Note: the PDK is modified. The flow below ran on IHP SG13G2 with a modified .lib file, in which the cells' delays, pin capacitances and power were randomly rescaled. The results are therefore not those of the original IHP SG13G2. The other PDK files (.lef, .gds, wire RC) are unchanged.

--- config.mk ---
export PLATFORM = ihp-sg13g2
export DESIGN_NAME = brz_pull_fetch_sync
export DESIGN_NICKNAME = d
export VERILOG_FILES = /design/src/rtl/brz_sync_pkg.sv /design/src/rtl/brz_sync_bit.sv /design/src/rtl/brz_pull_fetch_sync.sv
export SDC_FILE = /design/constraint.sdc
export NUM_CORES = 1
export LEC_CHECK = 0
export ABC_AREA = 1
export BUFFER_PORTS_ARGS = -buffer_cell sg13g2_buf_2
export CELL_PAD_IN_SITES_DETAIL_PLACEMENT = 0
export CELL_PAD_IN_SITES_GLOBAL_PLACEMENT = 1
export CORE_ASPECT_RATIO = 1.1
export CORE_MARGIN = 20
export CORE_UTILIZATION = 35
export DETAILED_ROUTE_END_ITERATION = 10
export LIB_FILES = /design/modified/sg13g2_stdcell_typ_1p20V_25C.lib
export PLACE_DENSITY = 0.82
export SLEW_MARGIN = 20
export SYNTH_ARGS = -nofsm -noshare
export SYNTH_HDL_FRONTEND = slang
export SYNTH_HIERARCHICAL = 1
export SYNTH_SLANG_ARGS = --single-unit
export TNS_END_PERCENT = 10
--- constraint.sdc ---
create_clock -name clk -period 1.5 [get_ports clk]
set_input_delay 0 -clock clk [delete_from_list [all_inputs] [get_ports clk]]
set_output_delay 0 -clock clk [all_outputs]
set_load 0.005 [all_outputs]
--- src/rtl/brz_sync_pkg.sv ---
// Shared types and default widths for the Balsa pull-channel fetch bridge.
package brz_sync_pkg;

  typedef enum logic [1:0] {
    IDLE = 2'd0,
    REQ  = 2'd1,
    RTZ  = 2'd2
  } brz_state_e;

  localparam int unsigned DATA_W_DEF      = 18;
  localparam int unsigned SLICE_W_DEF     = 16;
  localparam int unsigned LOW_BIT_DEF     = 1;
  localparam int unsigned CNT_W_DEF       = 8;

  localparam int unsigned SYNC_STAGES_MIN = 2;
  localparam int unsigned SYNC_STAGES_MAX = 4;

endpackage

--- src/rtl/brz_sync_bit.sv ---
// Multi-flop synchroniser for a single asynchronous level (used for the pull acknowledge).
module brz_sync_bit
  import brz_sync_pkg::*;
#(
  parameter int unsigned STAGES = SYNC_STAGES_MIN
) (
  input  logic clk,
  input  logic rst_n,
  input  logic i_d,
  output logic o_q
);

  if ((STAGES < SYNC_STAGES_MIN) || (STAGES > SYNC_STAGES_MAX)) begin : g_bad_stages
    $error("brz_sync_bit: STAGES outside legal synchroniser depth");
  end

  logic [STAGES-1:0] r_chain;

  always_ff @(posedge clk or negedge rst_n) begin
    if (!rst_n) begin
      r_chain <= '0;
    end else begin
      r_chain <= {r_chain[STAGES-2:0], i_d};
    end
  end

  assign o_q = r_chain[STAGES-1];

endmodule

--- src/rtl/brz_pull_fetch_sync.sv ---
// Clocked requester for a four-phase Balsa pull channel; delivers a data slice over valid/ready.
// Optional request/return-to-zero timeout is enabled with BRZ_PULL_TIMEOUT_EN.
module brz_pull_fetch_sync
  import brz_sync_pkg::*;
#(
  parameter int unsigned DATA_W      = DATA_W_DEF,
  parameter int unsigned LOW_BIT     = LOW_BIT_DEF,
  parameter int unsigned SLICE_W     = SLICE_W_DEF,
  parameter int unsigned SYNC_STAGES = SYNC_STAGES_MIN,
  parameter int unsigned CNT_W       = CNT_W_DEF
`ifdef BRZ_PULL_TIMEOUT_EN
  ,
  parameter int unsigned TIMEOUT_CYC = 1023
`endif
) (
  input  logic               clk,
  input  logic               rst_n,
  input  logic               pull_en,
  output logic               inp_0r,
  input  logic               inp_0a,
  input  logic [DATA_W-1:0]  inp_0d,
  output logic               out_valid,
  input  logic               out_ready,
  output logic [SLICE_W-1:0] out_data,
  output logic               busy,
  output logic [CNT_W-1:0]   xfer_cnt,
  output logic               err
);

  if ((LOW_BIT + SLICE_W) > DATA_W) begin : g_bad_slice
    $error("brz_pull_fetch_sync: slice exceeds data width");
  end

  brz_state_e         r_state;
  brz_state_e         w_next_state;
  logic               w_ack_s;
  logic               w_capture;
  logic               w_err_set;
  logic               w_buf_free;
  logic               w_tmo;
  logic [SLICE_W-1:0] w_slice;
  logic               w_unused_d;

  logic               r_inp_0r;
  logic               r_out_valid;
  logic [SLICE_W-1:0] r_out_data;
  logic [CNT_W-1:0]   r_xfer_cnt;
  logic               r_err;

  brz_sync_bit #(
    .STAGES (SYNC_STAGES)
  ) u_ack_sync (
    .clk   (clk),
    .rst_n (rst_n),
    .i_d   (inp_0a),
    .o_q   (w_ack_s)
  );

  assign w_slice    = inp_0d[LOW_BIT +: SLICE_W];
  assign w_unused_d = ^inp_0d;
  // Buffer frees at the coming edge if empty now or being consumed this cycle.
  assign w_buf_free = !r_out_valid || out_ready;

`ifdef BRZ_PULL_TIMEOUT_EN
  localparam int unsigned TMO_W = $clog2(TIMEOUT_CYC + 1);

  logic [TMO_W-1:0] r_tmo_cnt;

  assign w_tmo = (r_state != IDLE) && (r_tmo_cnt == TMO_W'(TIMEOUT_CYC - 1));

  // Dwell counter: restarts on any state change or timeout.
  always_ff @(posedge clk or negedge rst_n) begin
    if (!rst_n) begin
      r_tmo_cnt <= '0;
    end else if ((w_next_state != r_state) || w_tmo || (r_state == IDLE)) begin
      r_tmo_cnt <= '0;
    end else begin
      r_tmo_cnt <= r_tmo_cnt + TMO_W'(1);
    end
  end
`else
  assign w_tmo = 1'b0;
`endif

  always_ff @(posedge clk or negedge rst_n) begin
    if (!rst_n) begin
      r_state <= IDLE;
    end else begin
      r_state <= w_next_state;
    end
  end

  always_comb begin
    w_next_state = r_state;
    w_capture    = 1'b0;
    w_err_set    = 1'b0;
    case (r_state)
      IDLE: begin
        // A raised ack with no request outstanding is a responder fault.
        if (w_ack_s) begin
          w_err_set = 1'b1;
        end else if (pull_en && w_buf_free) begin
          w_next_state = REQ;
        end
      end
      REQ: begin
        if (w_ack_s) begin
          w_capture    = 1'b1;
          w_next_state = RTZ;
        end else if (w_tmo) begin
          w_err_set    = 1'b1;
          w_next_state = RTZ;
        end
      end
      RTZ: begin
        if (!w_ack_s) begin
          w_next_state = IDLE;
        end else if (w_tmo) begin
          w_err_set = 1'b1;
        end
      end
      default: begin
        w_next_state = IDLE;
      end
    endcase
  end

  // Request, output buffer, transfer count and sticky error.
  always_ff @(posedge clk or negedge rst_n) begin
    if (!rst_n) begin
      r_inp_0r    <= 1'b0;
      r_out_valid <= 1'b0;
      r_out_data  <= '0;
      r_xfer_cnt  <= '0;
      r_err       <= 1'b0;
    end else begin
      r_inp_0r <= (w_next_state == REQ);
      if (w_err_set) begin
        r_err <= 1'b1;
      end
      if (w_capture) begin
        r_out_data  <= w_slice;
        r_out_valid <= 1'b1;
        r_xfer_cnt  <= r_xfer_cnt + CNT_W'(1);
      end else if (r_out_valid && out_ready) begin
        r_out_valid <= 1'b0;
      end
    end
  end

  assign inp_0r    = r_inp_0r;
  assign out_valid = r_out_valid;
  assign out_data  = r_out_data;
  assign xfer_cnt  = r_xfer_cnt;
  assign err       = r_err;
  assign busy      = r_inp_0r | w_ack_s;

endmodule

--- ihp-sg13g2_excerpts/config.mk ---
# Some lines of ihp-sg13g2/config.mk
# The design's config.mk overrides what is set with ?=.
export DONT_USE_CELLS += \
sg13g2_lgcp_1 \
sg13g2_sighold \
sg13g2_slgcp_1 \
sg13g2_dfrbp_2
export IO_PLACER_V ?= Metal2
export IO_PLACER_H ?= Metal3
export CORE_MARGIN ?= 17.5
export PLACE_DENSITY ?= 0.65
export MIN_ROUTING_LAYER    ?= Metal2
export MAX_ROUTING_LAYER    ?= Metal5
--- ihp-sg13g2_excerpts/tech.lef ---
# Some lines of ihp-sg13g2/lef/sg13g2_tech.lef
LAYER Metal2
  TYPE ROUTING ;
  DIRECTION VERTICAL ;
  PITCH 0.48 ;
  WIDTH 0.20 ;
END Metal2
LAYER Metal3
  TYPE ROUTING ;
  DIRECTION HORIZONTAL ;
  PITCH 0.42 ;
  WIDTH 0.20 ;
END Metal3
LAYER Metal4
  TYPE ROUTING ;
  DIRECTION VERTICAL ;
  PITCH 0.48 ;
  WIDTH 0.20 ;
END Metal4
LAYER Metal5
  TYPE ROUTING ;
  DIRECTION HORIZONTAL ;
  PITCH 0.42 ;
  WIDTH 0.20 ;
END Metal5
# Some lines of ihp-sg13g2/lef/sg13g2_stdcell.lef
SITE CoreSite
  CLASS CORE ;
  SIZE 0.48 BY 3.78 ;
END CoreSite
--- ihp-sg13g2_excerpts/setRC.tcl ---
# Some lines of ihp-sg13g2/setRC.tcl
# kohm/um and pF/um, for estimates until the routed wires are extracted.
set_layer_rc -layer Metal2 -resistance 2.53519E-03 -capacitance 1.69121E-04
set_layer_rc -layer Metal3 -resistance 1.54329E-03 -capacitance 1.82832E-04
set_layer_rc -layer Metal4 -resistance 6.31424E-04 -capacitance 1.66454E-04
set_layer_rc -layer Metal5 -resistance 6.84051E-04 -capacitance 8.57431E-05
set_wire_rc -signal -resistance 2.07259E-03 -capacitance 1.73072E-04
set_wire_rc -clock -resistance 2.48603E-03 -capacitance 1.44812E-04
--- ihp-sg13g2_excerpts/modified/cells.lib ---
/* Modified .lib (not the original IHP SG13G2 values) */
/* An excerpt, not the whole library; the values are the modified ones that the flow read. It holds,
   for a selection of cell families, the type with the most total area after synthesis of run 1.
   Some cells of the worst setup path after synthesis of run 1 are included. Delay tables are given
   for some arcs of that path, cut to the rows and columns near its slews and loads. Where several
   tables fit an arc's edges, the slowest sets its delay; tables that set no delay on this path are
   left out. Further tables are examples, with their first few index points only. Everything else is
   left out. */
/* /design/modified/sg13g2_stdcell_typ_1p20V_25C.lib (modified) */
library (sg13g2_stdcell_typ_1p20V_25C) {
  delay_model : table_lookup;
  capacitive_load_unit (1,pf);
  leakage_power_unit : "1pW";
  time_unit : "1ns";
  voltage_unit : "1V";
  nom_voltage : 1.2;
  power_lut_template (POWER_7x7ds1) {
    variable_1 : input_transition_time;
    variable_2 : total_output_net_capacitance;
  }
  lu_table_template (TIMING_DELAY_7x7ds1) {
    variable_1 : input_net_transition;
    variable_2 : total_output_net_capacitance;
  }
  power_lut_template (passive_POWER_7x1ds1) {
    variable_1 : input_transition_time;
  }
  cell (sg13g2_a21oi_1) {
    area : 9.072;
    cell_leakage_power : 242.691;
    pin (Y) {
      direction : "output";
      function : "!((A1*A2)+B1)";
      max_capacitance : 0.3;
      timing () {
        related_pin : "A1";
        timing_sense : negative_unate;
        timing_type : combinational;
        cell_rise (TIMING_DELAY_7x7ds1) {
          index_1 ("0.0186, 0.0966");
          index_2 ("0.001, 0.0234, 0.039");
          values ( \
            "0.0408119, 0.155472, 0.2338", \
            "0.0632036, 0.183711, 0.262409" \
          );
        }
      }
    }
    pin (A1) {
      direction : "input";
      capacitance : 0.00226044;
    }
    pin (A2) {
      direction : "input";
      capacitance : 0.00228712;
    }
    pin (B1) {
      direction : "input";
      capacitance : 0.00215872;
    }
  }
  cell (sg13g2_and2_1) {
    area : 9.072;
    cell_leakage_power : 301.366;
    pin (X) {
      direction : "output";
      function : "(A*B)";
      max_capacitance : 0.3;
      timing () {
        related_pin : "A";
        timing_sense : positive_unate;
        timing_type : combinational;
        cell_rise (TIMING_DELAY_7x7ds1) {
          index_1 ("0.0186, 0.0966, 0.174");
          index_2 ("0.001, 0.0234");
          values ( \
            "0.0470712, 0.0959082", \
            "0.0699259, 0.119454", \
            "0.0849238, 0.135038" \
          );
        }
      }
    }
    pin (A) {
      direction : "input";
      capacitance : 0.00200862;
    }
    pin (B) {
      direction : "input";
      capacitance : 0.00200353;
    }
  }
  cell (sg13g2_buf_4) {
    area : 14.5152;
    cell_leakage_power : 728.685;
    pin (X) {
      direction : "output";
      function : "A";
      max_capacitance : 1.2;
      timing () {
        related_pin : "A";
        timing_sense : positive_unate;
        timing_type : combinational;
        cell_rise (TIMING_DELAY_7x7ds1) {
          index_1 ("0.0186, 0.0966");
          index_2 ("0.001, 0.0936");
          values ( \
            "0.0439349, 0.0908126", \
            "0.0697884, 0.117399" \
          );
        }
      }
    }
    pin (A) {
      direction : "input";
      capacitance : 0.00325789;
    }
  }
  cell (sg13g2_dfrbpq_1) {
    area : 48.9888;
    cell_leakage_power : 592.199;
    pin (Q) {
      direction : "output";
      function : "IQ";
      max_capacitance : 0.3;
      timing () {
        related_pin : "CLK";
        timing_sense : non_unate;
        timing_type : rising_edge;
        cell_rise (TIMING_DELAY_7x7ds1) {
          index_1 ("0.0186, 0.0966");
          index_2 ("0.001, 0.0234, 0.039");
          values ( \
            "0.142244, 0.201616, 0.241034", \
            "0.176434, 0.236329, 0.275852" \
          );
        }
      }
    }
    pin (CLK) {
      direction : "input";
      capacitance : 0.00218805;
      internal_power () {
        rise_power (passive_POWER_7x1ds1) {
          index_1 ("0.0186, 0.0966");
          values ( \
            "0.013698, 0.013219" \
          );
        }
      }
    }
    pin (D) {
      direction : "input";
      capacitance : 0.0011215;
    }
    pin (RESET_B) {
      direction : "input";
      capacitance : 0.00401846;
    }
    ff (IQ,IQN) {
      clear : "RESET_B'";
      clocked_on : "CLK";
      next_state : "D";
    }
  }
  cell (sg13g2_inv_1) {
    area : 5.4432;
    cell_leakage_power : 94.5048;
    pin (Y) {
      direction : "output";
      function : "!(A)";
      max_capacitance : 0.3;
      timing () {
        related_pin : "A";
        timing_sense : negative_unate;
        timing_type : combinational;
        cell_rise (TIMING_DELAY_7x7ds1) {
          index_1 ("0.0186, 0.0966");
          index_2 ("0.001, 0.0234, 0.039");
          values ( \
            "0.0154235, 0.0636727, 0.0961028", \
            "0.0298751, 0.0955342, 0.129256" \
          );
        }
      }
    }
    pin (A) {
      direction : "input";
      capacitance : 0.00246601;
    }
  }
  cell (sg13g2_mux2_1) {
    area : 18.144;
    cell_leakage_power : 320.241;
    pin (X) {
      direction : "output";
      function : "(!S*A0)+(S*A1)";
      max_capacitance : 0.3;
      timing () {
        related_pin : "S";
        timing_sense : negative_unate;
        timing_type : combinational;
        when : "(A0 * !A1)";
        cell_fall (TIMING_DELAY_7x7ds1) {
          index_1 ("0.0186, 0.0966");
          index_2 ("0.001, 0.0234");
          values ( \
            "0.117816, 0.173981", \
            "0.146193, 0.202297" \
          );
        }
      }
      internal_power () {
        related_pin : "S";
        rise_power (POWER_7x7ds1) {
          index_1 ("0.0186, 0.0966");
          index_2 ("0.001, 0.0234, 0.039");
          values ( \
            "0.011346, 0.0118217, 0.0118561", \
            "0.0112318, 0.0116834, 0.0117564" \
          );
        }
      }
    }
    pin (A0) {
      direction : "input";
      capacitance : 0.00278055;
    }
    pin (A1) {
      direction : "input";
      capacitance : 0.00288461;
    }
    pin (S) {
      direction : "input";
      capacitance : 0.00505031;
    }
  }
  cell (sg13g2_nand2_1) {
    area : 7.2576;
    pin (Y) {
      direction : "output";
      function : "!(A*B)";
      max_capacitance : 0.3;
      timing () {
        related_pin : "A";
        timing_sense : negative_unate;
        timing_type : combinational;
        cell_fall (TIMING_DELAY_7x7ds1) {
          index_1 ("0.0186, 0.0966");
          index_2 ("0.001, 0.0234");
          values ( \
            "0.0316568, 0.130349", \
            "0.0555778, 0.173879" \
          );
        }
      }
    }
    pin (A) {
      direction : "input";
      capacitance : 0.0026262;
    }
    pin (B) {
      direction : "input";
      capacitance : 0.00271009;
    }
  }
  cell (sg13g2_nand2b_1) {
    area : 9.072;
    cell_leakage_power : 205.789;
    pin (Y) {
      direction : "output";
      function : "!(!A_N*B)";
      max_capacitance : 0.3;
    }
    pin (A_N) {
      direction : "input";
      capacitance : 0.00204038;
    }
    pin (B) {
      direction : "input";
      capacitance : 0.00275309;
    }
  }
  cell (sg13g2_nor2_1) {
    area : 7.2576;
    cell_leakage_power : 92.8743;
    pin (Y) {
      direction : "output";
      function : "!(A+B)";
      max_capacitance : 0.3;
    }
    pin (A) {
      direction : "input";
      capacitance : 0.00255417;
    }
    pin (B) {
      direction : "input";
      capacitance : 0.00245201;
    }
  }
  cell (sg13g2_nor2b_2) {
    area : 12.7008;
    pin (Y) {
      direction : "output";
      function : "!(A+!B_N)";
      max_capacitance : 0.6;
      timing () {
        related_pin : "A";
        timing_sense : negative_unate;
        timing_type : combinational;
        cell_rise (TIMING_DELAY_7x7ds1) {
          index_1 ("0.0186, 0.0966");
          index_2 ("0.001, 0.0468");
          values ( \
            "0.0310291, 0.168587", \
            "0.0518184, 0.204265" \
          );
        }
      }
    }
    pin (A) {
      direction : "input";
      capacitance : 0.00476419;
    }
    pin (B_N) {
      direction : "input";
      capacitance : 0.00225159;
    }
  }
  cell (sg13g2_o21ai_1) {
    area : 9.072;
    cell_leakage_power : 235.55;
    pin (Y) {
      direction : "output";
      function : "!((A1+A2)*B1)";
      max_capacitance : 0.3;
      timing () {
        related_pin : "A1";
        timing_sense : negative_unate;
        timing_type : combinational;
        cell_rise (TIMING_DELAY_7x7ds1) {
          index_1 ("0.0186, 0.0966");
          index_2 ("0.001, 0.0234");
          values ( \
            "0.0414417, 0.138649", \
            "0.0591159, 0.15874" \
          );
        }
      }
    }
    pin (A1) {
      direction : "input";
      capacitance : 0.00296696;
    }
    pin (A2) {
      direction : "input";
      capacitance : 0.00293973;
    }
    pin (B1) {
      direction : "input";
      capacitance : 0.00282447;
    }
  }
  cell (sg13g2_xor2_1) {
    area : 14.5152;
    cell_leakage_power : 267.985;
    pin (X) {
      direction : "output";
      function : "(A^B)";
      max_capacitance : 0.3;
      timing () {
        related_pin : "A";
        timing_sense : non_unate;
        timing_type : combinational;
        cell_rise (TIMING_DELAY_7x7ds1) {
          index_1 ("0.0186, 0.0966, 0.174");
          index_2 ("0.001, 0.0234");
          values ( \
            "0.0534408, 0.173507", \
            "0.079479, 0.203628", \
            "0.0954135, 0.228983" \
          );
        }
      }
      internal_power () {
        related_pin : "B";
        rise_power (POWER_7x7ds1) {
          index_1 ("0.0186, 0.0966, 0.174");
          index_2 ("0.001, 0.0234");
          values ( \
            "0.0076442, 0.00719378", \
            "0.00689454, 0.00683482", \
            "0.00672711, 0.00674989" \
          );
        }
      }
    }
    pin (A) {
      direction : "input";
      capacitance : 0.00407914;
    }
    pin (B) {
      direction : "input";
      capacitance : 0.00364628;
    }
  }
}
# results with the modified .lib
======== Cells and area after synthesis of run 1, for the excerpt's cell types ========
cells by type
  library cell     count  area (sq um)
  dfrbpq_1         30     1469.7
  mux2_1           16     290.3
  xor2_1           4      58.1
  buf_4            2      29.0
  a21oi_1          3      27.2
  and2_1           3      27.2
  nand2b_1         3      27.2
  inv_1            4      21.8
  nand2_1          3      21.8
  o21ai_1          2      18.1
  nor2_1           2      14.5
  nor2b_2          1      12.7
  other types (5)  8      88.9
  all cells        81     2106.5

======== Slew, load and delay along the worst setup path after synthesis of run 1 ========
Ideal clock, no wire load.
launch
  path type ............................... reg2reg
  launch clock arrival .................... 0.0000 ns
arcs
  library cell  timing arc  transitions   slew at the input (ns)  fanout  load (pF)  arc delay (ns)
  dfrbpq_1      CLK to Q    rise to rise  0.0000                  6       0.0177     0.1782
  nand2_1       A to Y      rise to fall  0.0738                  1       0.0046     0.0669
  nor2b_2       A to Y      fall to rise  0.0509                  3       0.0074     0.0597
  buf_4         A to X      rise to rise  0.0546                  10      0.0462     0.0789
  buf_4         A to X      rise to rise  0.0390                  10      0.0470     0.0741
  mux2_1        S to X      rise to fall  0.0392                  1       0.0011     0.1256
end of the path
  arrival ................................. 0.5834 ns
  required time ........................... 1.3910 ns
  slack ................................... 0.8076 ns

# results with the modified .lib
==> summary.txt, run 1 <==
Clock network
  • Clock Root Buffer: buf_4
  • H-tree depth: 3
  • Clock slew at reported path FFs: 0.02 ns
  • Worst skew pair latency: 0.12 ns
  • TritonCTS clock tree: built
  • Longest Clk Path Bufs: 2
  • Clk sinks: 30
  • Cts bufs inserted: 9

Die
  • Full die area: 13,800 um^2
  • Core ar.: 5550 um^2
  • Die H: 121 um
  • FP Rows: 20
  • Initial Util: 37.9%
  • Die width: 114 um
  • Tapcells: 0
  • Top-level I/O count: 51

Critical path
  • Setup crit end kind: flop
  • Crit start category: flop
  • Critical Path RT: 1.51 ns
  • Critical path type: reg2reg
  • Critical Path AT: 0.85 ns
  • Critical path peak fanout: 7

Synth
  • Mapped Nets: 104
  • Avg Cell Area, Syn: 26.0 um^2
  • Sequential share of the synthesized area: 69.8%
  • Synth Register Bits: 30
  • Syn. warnings: 4
  • Post-Syn Instances: 81
  • Synth cell types: 17
  • Mapped cell area: 2110 um^2

Route
  • First-pass DRT Iterations: 3
  • Post-DRT Antenna Nets: 0
  • Routed WL per cell: 26.5 um
  • Total wire length: 3840 um
  • Residual DRC: 0
  • DR vias/cell: 5.20
  • Via count: 754
  • Initial DRC count: 11

Global route
  • First-pass GRT wire length: 5730 um
  • Largest net degree at the start of global routing: 9
  • Initial antenna violation count: 0
  • GRT Metal2 Usage: 10.0%
  • GR Util Metal4: 0%
  • Number of global-route vias before repair: 856
  • GR peak layer: Metal2
  • GRT Resource Usage Total: 4.23%
  • Grt Metal3 use: 7.19%
  • Grt ovf: 0

Power and ir drop
  • Static Leak: 282 nW
  • Worst VDD drop: 4.66 mV
  • Cell Pwr Density: 926 nW/um^2
  • Overall Power: 2.52 mW

Timing
  • Slew headroom: 93.9%
  • Fmax achieved: 1190 MHz
  • Finish-stage setup viols: 0
  • TNS Setup: 0 ns
  • Hold Vio Cnt, Final: 0
  • Fin worst setup slack: 0.658 ns
  • RSZ-0062 raised after global routing: false
  • Clk_skew: 0.00338 ns
  • Worst Tran Pin Value: 0.153 ns
  • Fin Hold WS: 0.0274 ns
  • Min cycle time layout: 0.842 ns
  • Period utilisation layout: 56.1%
  • Max-fanout violation count: 0
  • Max-slew violation count: 0

Placement
  • Dpl cells: 133
  • PortBufs: 48
  • Pre-CTS setup slack: 0.647 ns
  • DP HPWL: 3030 um
  • Routability cong.: 0.545

Run
  • Max Cap Viol: 0

Run status
  • Status: complete, no violations

Final layout
  • Diode count: 0
  • Fin cells: 145
  • Area grow syn2layout: 29.2%
  • Nets@finish: 168
  • Share of cells above drive strength 1: 42.1%

Worst hold path
  • HP Class: in2reg
-- cells in the final DEF, fill, tap and decap left out --
master / instances
mux2_1: 16
nor2b_2: 1
nor3_1: 1
and3_1: 2
inv_1: 4
xnor2_1: 2
a21oi_1: 3
dlygate4sd3_1: 1
nand2b_1: 3
xor2_1: 4
nand2_1: 3
inv_2: 1
buf_2: 50
nand3_1: 2
buf_1: 6
and2_1: 3
dfrbpq_1: 30
buf_4: 9
o21ai_1: 2
nor2_1: 2
-- logic make-up after synthesis --
kind of cell    count (synthesis)  share of synthesized area, %
flops                          30                          69.8
buf+inv                         7                          2.76
compound gates                  5                          2.15
xor+xnor                        6                          4.13
mux                            16                          13.8
simple gates                   17                          7.41
-- final cells by class --
cell class / instances / area [um^2]
flip-flops and latches: 30 / 1470
inverters: 5 / 29.0
multi-input cells: 44 / 579
repair buffers: 55 / 495
clock buffers: 11 / 149
fillers: 313 / 2830
-- routing by layer --
metal / up-vias / wire [um]
Metal1: 422 / -
Metal2: 330 / 1950
Metal3: 2 / 1880
Metal4: 0 / 5
Metal5: - / 0
-- sequential cells by signal, summed over array words and instances, names as in the netlist --
register and cells:
u_ack_sync/r_chain 2, out_data 16, inp_0r 1, r_state 1, xfer_cnt 8, out_valid 1, err 1
-- final timing paths --
| path | start | to | slack (ns) | depth (start not counted) |
|---|---|---|---|---|
| min | inp_0d[3] | out_data[2] | 0.03 | 2 |
| max reg2reg | inp_0r | xfer_cnt[7] | 0.66 | 5 |
| min reg2reg | u_ack_sync/r_chain[0] | u_ack_sync/r_chain[1] | 0.17 | 0 |
| max | inp_0r | xfer_cnt[7] | 0.66 | 5 |
| min in group asynchronous | rst_n | out_data[9] | 0.12 | 2 |
| max in group asynchronous | rst_n | out_data[3] | 1.23 | 3 |
-- critical path, cell delays in order, from the launching register on --
cell      delay (ns)
dfrbpq_1        0.20
nand2_1         0.08
nor2b_2         0.14
and3_1          0.12
nand3_1         0.10
xnor2_1         0.10
-- synthesized netlist by cell type --
cell type	n	area, um^2
nor2b_2	1	12.7
xnor2_1	2	29.0
mux2_1	16	290
nand2b_1	3	27.2
nor2_1	2	14.5
and2_1	3	27.2
inv_2	1	7.26
nand3_1	2	18.1
dfrbpq_1	30	1470
and3_1	2	25.4
buf_4	2	29.0
o21ai_1	2	18.1
inv_1	4	21.8
a21oi_1	3	27.2
nor3_1	1	9.07
nand2_1	3	21.8
xor2_1	4	58.1
-- power breakdown --
part / switching [mW] / internal, mW / total, mW
registers: 0.0738 / 1.68 / 1.75
logic: 0.105 / 0.241 / 0.346
clock network: 0.161 / 0.259 / 0.420
-- through the flow --
step | area [um^2] | utilization (%)
finish | 2720 | 49.0
global placement | 2560 | 46.0
detailed placement | 2560 | 46.0
CTS | 2720 | 49.0
global route | 2720 | 49.0
floorplan | 2110 | -
-- what timing repair did --
action                    in CTS  in global routing
hold buffers                   1                  0
gates resized for setup        0                  0
hold endpoints to repair       1                  0
setup buffers                  0                  0
Note: power is estimated with default switching activity, not from simulation.
==> run 2, diff against run 1 <==
==> constraint.sdc (replaced) <==
create_clock -name clk -period 0.8 [get_ports clk]
set_input_delay 0 -clock clk [delete_from_list [all_inputs] [get_ports clk]]
set_output_delay 0 -clock clk [all_outputs]
set_load 0.005 [all_outputs]
# results with the modified .lib
==> run 2 against run 1 <==
Compared with the run above:
- flip-flop and latch count unchanged
- critical path depth unchanged
- critical path type unchanged
- sequential power up 88%
- routed wire length rose by 2.4%
- total power is 88% higher
- critical endpoint unchanged
- non-clock buffer count up 2
- die area is the same
- clock-buffer cell count unchanged
- register-to-register slack got worse by 0.59 ns
==> summary.txt, run 2 (synthesis results as in run 1) <==
Run status
  • Status: complete, no violations

Timing
  • Max-fanout violation count: 0
  • TNS Setup: 0 ns
  • Worst Tran Pin Value: 0.120 ns
  • Hold Vio Cnt, Final: 0
  • Min cycle time layout: 0.733 ns
  • Fmax achieved: 1360 MHz
  • RSZ-0062 raised after global routing: false
  • Slew headroom: 95.2%
  • Clk_skew: 0.000652 ns
  • Period utilisation layout: 91.7%
  • Finish-stage setup viols: 0
  • Max-slew violation count: 0

Critical path
  • RR Startpoint: u_ack_sync/r_chain[1]
  • Critical path endpoint: xfer_cnt[7]
  • Critical path type: reg2reg
  • Worst path buffer plus inverter count: 0
  • Critical Path Start: u_ack_sync/r_chain[1]
  • Crit-path leading delay family: simple AND/OR/NAND/NOR gates
  • Reg-to-reg critical path endpoint: xfer_cnt[7]
  • Critical path peak fanout: 5
  • Slowest cell on crit path: dfrbpq_1
  • CP Cell Sequence: nand2_1, nor2b_2, and3_1, nand3_1, xnor2_1
  • Reg2reg setup slack: 0.07 ns
  • Critical Path AT: 0.74 ns
  • Max stage delay on crit path: 0.19 ns
  • Setup crit end kind: flop
  • Crit start category: flop
  • Worst r2r path cells: 5
  • Critical Path RT: 0.81 ns
  • Critical path depth: 5

Final layout
  • Max FFs per register: 16
  • Most frequent cells in the layout: buf_2, dfrbpq_1, mux2_1
  • Share of cells above drive strength 1: 43.5%
  • Nets@finish: 170
  • Finished Cell Area: 2750 um^2
  • Area grow syn2layout: 30.4%
  • Diode count: 0
  • Commonest non-fill, non-tap cell in the layout: buf_2

Power and ir drop
  • Worst VDD drop: 12.5 mV
  • Cell Pwr Density: 1720 nW/um^2
  • Static Leak: 279 nW

Clock network
  • Worst skew pair latency: 0.12 ns
  • Longest Clk Path Bufs: 2
  • H-tree depth: 3
  • Postcts setup bufs: 0
  • Cts bufs inserted: 9
  • Clock Root Buffer: buf_4
  • Clock slew at reported path FFs: 0.02 ns
  • TritonCTS clock tree: built
  • Clk sinks: 30

Placement
  • DP Area: 2580 um^2
  • Routability cong.: 0.544
  • DP HPWL: 3180 um
  • PortBufs: 48

Global route
  • Largest net degree at the start of global routing: 9
  • Initial antenna violation count: 0
  • GRT Resource Usage Total: 4.29%
  • Number of global-route vias before repair: 899
  • First-pass GRT wire length: 5900 um
  • Grt ovf: 0

Route
  • Via count: 761
  • First-pass DRT Iterations: 2
  • Initial DRC count: 20
  • Residual DRC: 0
  • DR vias/cell: 5.18
  • Total wire length: 3930 um
  • Post-DRT Antenna Nets: 0
  • Routed WL per cell: 26.7 um

Die
  • Full die area: 13,800 um^2
  • Die H: 121 um
  • Tapcells: 0
  • Die width: 114 um
  • Core ar.: 5550 um^2
  • FP Rows: 20
  • Top-level I/O count: 51
  • Initial Util: 37.9%

Worst hold path
  • HP Class: in2async

Run
  • Max Cap Viol: 0
==> run 2: cell count changes in the layout (fill, tap and decap cells not counted) <==
| cell | change |
|---|---|
| buf_1 | -1 |
| buf_2 | +2 |
| buf_4 | +1 |
==> run 2: where the power goes <==
part | total (mW) | internal (mW) | switching (mW)
Combinational | 0.666 | 0.460 | 0.207
Clock | 0.773 | 0.486 | 0.287
Sequential | 3.29 | 3.15 | 0.138
Total | 4.73 | 4.09 | 0.632
==> run 2: how the worst min path moves through the flow <==
stage                    start                     to  slack, ns  cells after the start
floorplan               inp_0a  u_ack_sync/r_chain[0]       0.03                      0
finish                   rst_n            out_data[9]       0.03                      1
global placement        inp_0a  u_ack_sync/r_chain[0]       0.07                      1
CTS                 inp_0d[13]           out_data[12]       0.02                      2
detailed placement      inp_0a  u_ack_sync/r_chain[0]       0.07                      1
global route         inp_0d[3]            out_data[2]       0.02                      2
==> run 2: metal layers <==
metal	global-route usage (%)	wire length, um
Metal4	0	0
Metal5	0	0
Metal2	10.0	2050
Metal3	7.43	1880
==> run 2: metrics by stage <==
| stage | utilization [%] | hold slack (ns) | instances | power (mW) | setup WS, ns |
|---|---|---|---|---|---|
| finish | 49.5 | 0.0285 | 147 | 4.73 | 0.0667 |
| global route | 49.5 | 0.0187 | 147 | 4.91 | 0.00676 |
| CTS | 49.5 | 0.0235 | 147 | 4.78 | 0.0667 |
| detailed placement | 46.5 | 0.0655 | 135 | 3.99 | 0.0665 |
| global placement | 46.5 | 0.0662 | 135 | 3.97 | 0.0929 |
| floorplan | - | 0.0293 | 81 | 3.56 | 0.108 |
==> run 2: layout make-up <==
| class | count | area (um^2) |
|---|---|---|
| fill | 319 | 2810 |
| sequential | 30 | 1470 |
| multi-input combinational | 44 | 579 |
| timing repair buffer | 57 | 521 |
| clock buffer | 11 | 149 |
| inverter | 5 | 29.0 |
==> run 2: worst register-to-register path, stage by stage (launching register included) <==
cell and delay, ns:
dfrbpq_1 0.19, nand2_1 0.07, nor2b_2 0.06, and3_1 0.10
nand3_1 0.11, xnor2_1 0.10
==> run 2: what timing repair did <==
action,in CTS,in global routing
resized for setup,0,0
setup endpoints to repair,0,0
hold buffers,1,0
hold endpoints to repair,1,0
==> run 3, diff against run 2 <==
--- a/config.mk
+++ b/config.mk
@@ -6,12 +6,12 @@
 export NUM_CORES = 1
 export LEC_CHECK = 0
 export ABC_AREA = 1
-export BUFFER_PORTS_ARGS = -buffer_cell sg13g2_buf_2
+export BUFFER_PORTS_ARGS = -buffer_cell sg13g2_buf_4
 export CELL_PAD_IN_SITES_DETAIL_PLACEMENT = 0
 export CELL_PAD_IN_SITES_GLOBAL_PLACEMENT = 1
 export CORE_ASPECT_RATIO = 1.1
-export CORE_MARGIN = 20
 export CORE_UTILIZATION = 35
+export CTS_BUF_LIST = sg13g2_buf_16
 export DETAILED_ROUTE_END_ITERATION = 10
 export LIB_FILES = /design/modified/sg13g2_stdcell_typ_1p20V_25C.lib
 export PLACE_DENSITY = 0.82
# results with the modified .lib
==> run 3 against run 2 <==
Compared with the run above:
- combinational power grew 29%
- total power grew 35%
- critical endpoint is now out_data[12]
- first-iteration DRC count up 10%
- critical path depth stayed put
- largest power group unchanged
- via count shrank 2.6%
- register-to-register slack better by 0.02 ns
- utilization up 6.9 points
- non-clock buffer count grew 2
==> summary.txt, run 3 (synthesis results as in run 1) <==
Route
  • Metal4 Wirelength: 0 um
  • First-pass DRT Iterations: 2
  • DRT Metal2 WL: 1850 um
  • Initial DRC count: 22
  • DR vias/cell: 4.97
  • Via count: 741
  • Post-DRT Antenna Nets: 0
  • Routed WL per cell: 24.9 um
  • WL Metal3: 1870 um
  • Residual DRC: 0
  • Total wire length: 3720 um

Die
  • Initial Util: 36.1%
  • Die H: 116 um
  • Tapcells: 0
  • Die width: 109 um
  • Core ar.: 5830 um^2
  • Full die area: 12,700 um^2
  • FP Rows: 21
  • Top-level I/O count: 51

Global route
  • GRT Resource Usage Total: 4.64%
  • Grt ovf: 0
  • Largest net degree at the start of global routing: 9
  • Initial antenna violation count: 0
  • First-pass GRT wire length: 6000 um
  • Number of global-route vias before repair: 905

Timing
  • Worst Tran Pin Value: 0.116 ns
  • Period utilisation layout: 89.1%
  • Fin Hold WS: 0.0603 ns
  • Hold Vio Cnt, Final: 0
  • Min cycle time layout: 0.713 ns
  • Fmax achieved: 1400 MHz
  • Max-fanout violation count: 0
  • Clk_skew: 0.00177 ns
  • Slew headroom: 95.4%
  • Finish-stage setup viols: 0
  • TNS Setup: 0 ns
  • RSZ-0062 raised after global routing: false
  • Max-slew violation count: 0

Placement
  • Routability cong.: 0.531
  • DP HPWL: 3080 um
  • PortBufs: 48

Final layout
  • Max FFs per register: 16
  • Area grow syn2layout: 56.0%
  • Most frequent cells in the layout: buf_4, dfrbpq_1, mux2_1
  • Share of cells above drive strength 1: 40.9%
  • Nets@finish: 172
  • Diode count: 0
  • Commonest non-fill, non-tap cell in the layout: buf_4

Power and ir drop
  • Sw frac: 12.9%
  • Worst VDD drop: 16.1 mV
  • Sequential share of power: 52.0%
  • Static Leak: 292 nW
  • Clock power frac: 34.5%
  • Sw Pwr: 819 uW
  • Comb pwr share: 13.5%
  • Cell Pwr Density: 1940 nW/um^2
  • Pint: 5.54 mW

Critical path
  • CP Cell Sequence: inv_2, nor2b_2, buf_2, buf_1, mux2_1
  • Critical path peak fanout: 8
  • Critical Path AT: 0.69 ns
  • Crit start category: flop
  • Crit-path leading delay family: buffers and inverters
  • Worst path buffer plus inverter count: 3
  • Critical Path RT: 0.78 ns
  • Slowest cell on crit path: dfrbpq_1
  • Setup crit end kind: flop
  • Max stage delay on crit path: 0.17 ns
  • Critical path type: reg2reg

Run
  • Max Cap Viol: 0

Clock network
  • Cts bufs inserted: 9
  • Clock slew at reported path FFs: 0.01 ns
  • H-tree depth: 3
  • Longest Clk Path Bufs: 2
  • Clk sinks: 30
  • TritonCTS clock tree: built
  • Worst skew pair latency: 0.09 ns
  • Clock Root Buffer: buf_16

Worst hold path
  • HP Class: in2async

Run status
  • Status: complete, no violations
## run 3: cell types whose count changed in the layout (fill, tap and decap cells not counted), sizes merged
cell	change
inv	+2
## run 3: power by group through the flow
stage	registers [mW]	logic, mW	clock network, mW
3_3_place_gp	3.31	0.865	0
3_5_place_dp	3.31	0.884	0
4_1_cts	3.32	0.881	2.22
2_1_floorplan	3.29	0.270	0
6_report	3.31	0.861	2.20
5_1_grt	3.36	0.938	2.28
## run 3: worst paths after layout
| check | slack (ns) | cells after the start | to | start |
|---|---|---|---|---|
| max | 0.09 | 5 | out_data[12] | r_state[1] |
| min | 0.06 | 1 | out_data[14] | rst_n |
| max reg2reg | 0.09 | 5 | out_data[12] | r_state[1] |
| min reg2reg | 0.17 | 0 | u_ack_sync/r_chain[1] | u_ack_sync/r_chain[0] |
| max in group asynchronous | 0.58 | 2 | out_data[6] | rst_n |
| min in group clk | 0.06 | 2 | out_data[7] | inp_0d[8] |
## run 3: routing by layer
metal   vias up  track usage (%)  part of all wire [%]
Metal5        -                0                     0
Metal4        0                0                     0
Metal3        0             8.26                    50
Metal2      309             10.6                    50
Metal1      432                -                     -
## run 3: per-stage QoR
step	util, %	worst slack [ns]	cell area (um^2)	instances	power (mW)
2_1_floorplan	-	0.108	2110	81	3.56
5_1_grt	56.4	0.0201	3290	149	6.57
3_5_place_dp	48.8	0.0221	2850	137	4.20
6_report	56.4	0.0870	3290	149	6.36
3_3_place_gp	48.8	0.0438	2850	137	4.17
4_1_cts	56.3	0.0189	3280	149	6.42
## run 3: what timing repair did
item	4_1_cts	5_1_grt
hold buffers	1	0
setup endpoints to repair	0	13
resized for setup	0	2
setup buffers	0	0
hold endpoints to repair	1	0
## run 3: final cells by class
type                       count  area, um^2
fill                         302        2540
sequential                    30        1470
timing repair buffer          59         789
multi-input combinational     44         579
clock buffer                   9         408
inverter                       5        29.0
clock inverter                 2        10.9
